### config.mk
export PLATFORM = asap7
export DESIGN_NAME = adder_reg
export DESIGN_NICKNAME = d
export VERILOG_FILES = /design/src/rtl/adder_pkg.sv /design/src/rtl/adder_reg_cla_slice.sv /design/src/rtl/adder_reg.sv
export SDC_FILE = /design/constraint.sdc
export NUM_CORES = 1
export LEC_CHECK = 0
export BUFFER_PORTS_ARGS = -buffer_cell BUFx2_ASAP7_75t_R
export CAP_MARGIN = 25
export CORE_MARGIN = 1
export CORE_UTILIZATION = 36
export CORNER = TC
export DETAILED_ROUTE_END_ITERATION = 6
export GPL_TIMING_DRIVEN = 0
export PLACE_DENSITY = 0.72
export SLEW_MARGIN = 10
export SYNTH_ARGS = -nofsm -noshare
export SYNTH_HDL_FRONTEND = slang
export SYNTH_SLANG_ARGS = --single-unit
### constraint.sdc
# times in ps, capacitances in fF
create_clock -name clk -period 830 [get_ports clk]
set_input_delay 0 -clock clk [delete_from_list [all_inputs] [get_ports clk]]
set_output_delay 0 -clock clk [all_outputs]
set_load 3 [all_outputs]
### src/rtl/adder_pkg.sv
// Shared constants and helpers for the registered carry-lookahead adder.
package adder_pkg;

    // Default operand/sum width of the adder.
    localparam int ADDER_N = 25;

    // Width of one carry-lookahead slice.
    localparam int CLA_W = 4;

    // Number of lookahead slices needed to cover n bits (last one may be partial).
    function automatic int num_slices(input int n, input int w);
        return (n + w - 1) / w;
    endfunction

endpackage

### src/rtl/adder_reg_cla_slice.sv
// One carry-lookahead slice: bit generate/propagate, expanded internal
// carries, sum bits and the group generate/propagate pair used by the
// second-level lookahead in the top level.
module cla_slice
    import adder_pkg::*;
#(
    parameter int W = CLA_W
) (
    input  logic [W-1:0] a,
    input  logic [W-1:0] b,
    input  logic         cin,
    output logic [W-1:0] s,
    output logic         G,
    output logic         P,
    output logic         cout
);

    logic [W-1:0] g;
    logic [W-1:0] p;
    logic [W:0]   gen;   // carry into bit i assuming cin = 0
    logic [W:0]   c;     // carry into bit i including cin

    assign g = a & b;
    assign p = a ^ b;

    // Flat sum-of-products carries: c[i+1] = g[i] | p[i]&g[i-1] | ... | p[i..0]&cin.
    always_comb begin
        logic term;
        logic acc;
        logic pall;
        gen    = '0;
        c      = '0;
        c[0]   = cin;
        for (int i = 0; i < W; i++) begin
            acc = 1'b0;
            for (int j = 0; j <= i; j++) begin
                term = g[j];
                for (int m = j + 1; m <= i; m++) begin
                    term = term & p[m];
                end
                acc = acc | term;
            end
            pall = cin;
            for (int m = 0; m <= i; m++) begin
                pall = pall & p[m];
            end
            gen[i+1] = acc;
            c[i+1]   = acc | pall;
        end
    end

    assign s    = p ^ c[W-1:0];
    assign G    = gen[W];
    assign P    = &p;
    assign cout = c[W];

endmodule

### src/rtl/adder_reg.sv
// N-bit unsigned adder with registered {carry_out, sum}. The datapath is a
// row of carry-lookahead slices whose group G/P feed a second-level
// lookahead; the result is captured one clock after the operands are
// presented. There is no handshake: a new addition is accepted every cycle.
module adder_reg
    import adder_pkg::*;
#(
    parameter int N     = ADDER_N,
    parameter int CLA_W = adder_pkg::CLA_W
) (
    input  logic         clk,
    input  logic         rst,
    input  logic [N-1:0] input1,
    input  logic [N-1:0] input2,
    output logic [N-1:0] sum,
    output logic         carry_out
);

    localparam int NS = num_slices(N, CLA_W);

    logic [NS-1:0] grp_g;
    logic [NS-1:0] grp_p;
    logic [NS:0]   grp_c;              // carry into slice k; grp_c[NS] is the final carry
    logic [NS-1:0] slice_cout_unused;  // per-slice ripple carry, superseded by grp_c
    logic [N-1:0]  sum_comb;

    // Slice row; the last slice narrows to whatever bits remain.
    for (genvar k = 0; k < NS; k++) begin : g_slice
        localparam int LO = k * CLA_W;
        localparam int SW = ((N - LO) < CLA_W) ? (N - LO) : CLA_W;

        cla_slice #(
            .W(SW)
        ) u_slice (
            .a    (input1[LO +: SW]),
            .b    (input2[LO +: SW]),
            .cin  (grp_c[k]),
            .s    (sum_comb[LO +: SW]),
            .G    (grp_g[k]),
            .P    (grp_p[k]),
            .cout (slice_cout_unused[k])
        );
    end

    // Second-level lookahead: carry into slice k from group G/P only (no carry-in).
    always_comb begin
        logic term;
        logic acc;
        grp_c    = '0;
        grp_c[0] = 1'b0;
        for (int k = 1; k <= NS; k++) begin
            acc = 1'b0;
            for (int j = 0; j < k; j++) begin
                term = grp_g[j];
                for (int m = j + 1; m < k; m++) begin
                    term = term & grp_p[m];
                end
                acc = acc | term;
            end
            grp_c[k] = acc;
        end
    end

    // Output register; reset wins over the operand capture on the same edge.
    always_ff @(posedge clk) begin
        if (rst) begin
            sum       <= '0;
            carry_out <= 1'b0;
        end else begin
            sum       <= sum_comb;
            carry_out <= grp_c[NS];
        end
    end

endmodule

Word level (Yosys, flattened, before mapping)
Cells that the tools add are included.

Bits in registers: 26. Input port bits: 52. Output and inout bits: 26. Word-level logic and storage cells: 172.

Bitwise logic cells: 165. Reductions and logical operators: 5.

Operators by type and width (number): AND 1 bit (73); bitwise OR 1 bit (72); bitwise XOR 4 bit (12); AND 4 bit (6); AND reduction 4 bit (5); bitwise XOR 1 bit (2).

Depth between registers and ports, before layout
Depth after elaboration: 20. Gate-level depth with buffers: 16. Gate-level depth less buffers: 16.

Cells and area by module
From an unflattened synthesis, not the netlist that was laid out.

Cells, all modules: 243. Area total of the unflattened synthesis: 29.743 um^2.

By module, submodules not included: cla_slice (g_slice[0].u_slice ...) (instances 6, cells an instance 24, area each 2.785 um^2, sequential area each 0.000 um^2); adder_reg (instances 1, cells an instance 94, area each 12.480 um^2, sequential area each 7.582 um^2); cla_slice (g_slice[6].u_slice) (instances 1, cells an instance 5, area each 0.554 um^2, sequential area each 0.000 um^2).

Worst setup path after synthesis
OpenSTA, ideal clock, no wires.

Path kind: in2reg. From: input port input1[0]. To: register sum[24]. Library setup time: 20.8 ps. Data arrival time: 423.0 ps. Data required time: 809.2 ps. Slack: 386.2 ps. Stages: 16. Buffers on the path: 0. Cells stage by stage: AND2x2 FAx1 INVx1 FAx1 INVx1 FAx1 MAJx2 AO221x1 NAND2x2 AOI211x1 OA211x2 OR3x2 AOI21x1 MAJx2 FAx1 NOR2x1.

Word-level cells in the longest chain between the ends: 18.

RTL lines: from (decl) (RTL line adder_reg.sv:13) `input logic [N-1:0] input1,`; AND 4 bit (RTL line adder_reg_cla_slice.sv:23) `assign g = a & b;`; AND 1 bit (3 in series) (RTL line adder_reg_cla_slice.sv:39) `term = term & p[m];`; bitwise OR 1 bit (3 in series) (RTL line adder_reg_cla_slice.sv:41) `acc = acc | term;`; AND 1 bit (5 in series) (RTL line adder_reg.sv:56) `term = term & grp_p[m];`; bitwise OR 1 bit (5 in series) (RTL line adder_reg.sv:58) `acc = acc | term;`; bitwise XOR 1 bit (RTL line adder_reg_cla_slice.sv:52) `assign s = p ^ c[W-1:0];`; to (signal assigned) (RTL line adder_reg.sv:70) `sum <= sum_comb;`; to (decl) (RTL line adder_reg.sv:15) `output logic [N-1:0] sum,`.

No other way between the ends. A chain may end at the register's enable or synchronous reset.

Worst setup path in the final report
Same ends and word-level chain as after synthesis.

==> results.toml <==
[outcome]
status = "finished, final reports clean"

[logic_synthesis]
synth.distinct_cells = 33
ys_seq_area_frac = 0.2907
synthesis.nets = 272
syn_area_um2 = 26.08
synth_cells = 207
ys_ff_latch = 26
avgSynthCellArea_um2 = 0.1260
synth_warnings = 1

[power]
ir_drop_v = 0.0006515
internal_power_mw = 0.08120
p_sw_frac = 0.3122
combPwrFrac = 0.476
power.switching_mw = 0.03687
power_density_nw_per_um2 = 3157
seqPwrFrac = 0.380
p_leak_nw = 28.26
p_clk_frac = 0.143

[setup_path]
crit_arrival_ps = 510
worstSetupPathType = "in -> reg"
cp-end-kind = "register"
start_kind = "input pin"
crit_required_ps = 871
cp_max_fo = 5

[min_path]
hp-class = "in -> reg"
min_from = "input1[4]"
holdPathEnd = "sum[4]"
holdPathStages = 5

[grt]
grt_use_total = 0.05737
overflow = 0
grt_pass1_wl_um = 844
grt_max_degree = 15
grt_pass1_vias = 2151

[place]
routabilityCongestion = 0.5081
hpwl_um = 403.7
numPortBuffers = 76

[sta]
relSlewSlack = 0.7998
whs_ps = 5.141
fin_crit_sh = 0.5653
finalSetupTns_ps = 0
tightest_slew_ps = 64.06
hold_viol_final = 0
min_period_ps = 469.2
setup_viol = 0
rsz0062_at_grt = "false"
maxSlewViolCount = 0
fmax_mhz = 2131

[die]
fp.dieW_um = 10.51
start_util = 0.3676
fp-row-count = 31
fp.dieH_um = 10.51
fp.coreArea_um2 = 70.96
boundaryPins = 78
dieArea_um2 = 110.5

[route]
drt_iter0_drc = 25
vias = 1923
via_per_inst = 4.820
route.final.wire_length_um = 478
drt_pass1_iterations = 3
drt-wirelength-per-cell_um = 1.198
drt.antenna.violating_nets = 0
drc = 0

[clock_network]
root_buffer = "BUFx2"
cts_setup_buffers = 0
clockBufferDepth = 2
cts-htree-levels = 1
cts_made_buffers = 3
path_clk_slew_ps = 41
cts_tree = "done"
numClockSinks = 26

[final_layout]
antenna_cells = 0
drive_gt1_frac = 0.6231
final_nets = 403
syn2layout_area_growth_pct = 43.43
final.fill_count = 371

[run]
drv_cap = 0
[worst max path at each step]
stage               startpoint      end  slack, ps  depth (start not counted)
floorplan            input1[0]  sum[24]        386                         16
global placement     input2[0]  sum[24]        339                         17
detailed placement   input2[0]  sum[24]        340                         17
CTS                  input1[0]  sum[24]        357                         20
global route         input1[0]  sum[24]        339                         20
finish               input1[0]  sum[24]        361                         20
[worst max-delay path: stages]
cell      delay, ps
BUFx2            14
BUFx2            18
AND2x2           21
FAx1             17
INVx1            17
FAx1             20
INVx1            17
FAx1             30
MAJx2            38
AO221x1          35
NAND2x2          21
AOI211x1         33
OA211x2          43
OR3x2            42
AOI21x1          21
MAJx2            29
FAx1             36
BUFx2            24
NOR2x1           10
BUFx2            19
[synth_stat cells]
library cell	instances	area, um2
AND2x2	27	2.362
AND3x1	2	0.1750
AND4x1	1	0.1021
AO211x2	1	0.2333
AO21x1	5	0.4374
AO221x1	1	0.1458
AO22x1	3	0.3937
AO32x1	1	0.1166
AOI211x1	2	0.3499
AOI21x1	2	0.2333
BUFx2	3	0.2187
DFFHQNx1	26	7.582
FAx1	13	2.654
INVx1	53	2.318
INVx2	1	0.05832
INVx4	1	0.08748
INVx6	1	0.1166
MAJx2	7	0.9185
NAND2x1	4	0.3499
NAND2x2	1	0.1458
NOR2x1	9	0.7873
OA211x2	4	0.4666
OA21x2	3	0.3062
OA22x2	1	0.1458
OA31x2	1	0.2187
OAI21x1	1	0.1166
OAI22x1	1	0.1458
OR2x2	3	0.2624
OR3x2	1	0.1021
XNOR2x1	1	0.1750
XNOR2x2	8	1.283
XOR2x1	2	0.3499
XOR2x2	17	2.726
[power by group through the flow]
stage               Clock [mW]  Sequential (mW)  Combinational, mW
global placement             0           0.0466             0.0484
floorplan                    0           0.0465             0.0350
finish                  0.0169           0.0449             0.0562
CTS                     0.0173           0.0449             0.0566
detailed placement           0           0.0466             0.0489
global route            0.0183           0.0451             0.0592
[layer usage]
metal  track usage  up-vias  routed length [um]
M7               0        -                   0
M6               0        0                   0
M5         0.02945        0                  36
M4         0.01984       38                  44
M3          0.1242       89                 234
M2          0.1051      951                 162
M1               -      845                   -
[layout make-up]
| class | instances | area, um2 | share of cell area |
|---|---|---|---|
| clock buffers | 4 | 0.3353 | 0.008963 |
| multi-input cells | 122 | 15.70 | 0.4197 |
| repair buffers | 126 | 9.185 | 0.2455 |
| inverters | 56 | 2.581 | 0.06898 |
| plain buffers | 3 | 0.2187 | 0.005846 |
| flip-flops and latches | 26 | 7.582 | 0.2026 |
| well taps | 62 | 1.808 | 0.04832 |
[state kept, by name, summed over array words and instances, names as in the netlist]
signal	flops
sum	25
carry_out	1
[through the flow]
stage,instance area [um2],power (mW),util,std cells,setup slack (ps)
CTS,37.41,0.1188,0.5272,399,357.1
global route,37.41,0.1227,0.5272,399,338.7
global placement,33.43,0.09506,0.4711,345,338.7
floorplan,26.08,0.08153,-,207,386.2
detailed placement,33.43,0.09548,0.4711,345,340.1
finish,37.41,0.1181,0.5272,399,360.8
[repair_timing]
item,CTS,global route
hold buffers,50,0
endpoints found under the hold margin,19,0
resized for setup,0,0
[layout by cell type (no fill, tap or decap), types with 2 or more instances in the layout]
| master | n |
|---|---|
| NAND2x1 | 4 |
| OA21x2 | 3 |
| XNOR2x2 | 8 |
| XOR2x2 | 17 |
| BUFx2 | 132 |
| AND3x1 | 2 |
| AOI211x1 | 2 |
| OR2x2 | 3 |
| OA211x2 | 4 |
| AO22x1 | 3 |
| DFFHQNx1 | 26 |
| AOI21x1 | 2 |
| NOR2x1 | 9 |
| XOR2x1 | 2 |
| INVx1 | 53 |
| MAJx2 | 7 |
| FAx1 | 13 |
| AND2x2 | 27 |
| AO21x1 | 5 |
[cell families after synthesis]
kind of cell | share of synthesized area
adders and majority gates | 0.1369
xor gates and xnor gates | 0.1738
buffers and inverters | 0.1073
DFF | 0.2907
AOI/OAI and AO/OA | 0.1269
and+or+nand+nor | 0.1643
Note: power is estimated with default switching activity, not from simulation.
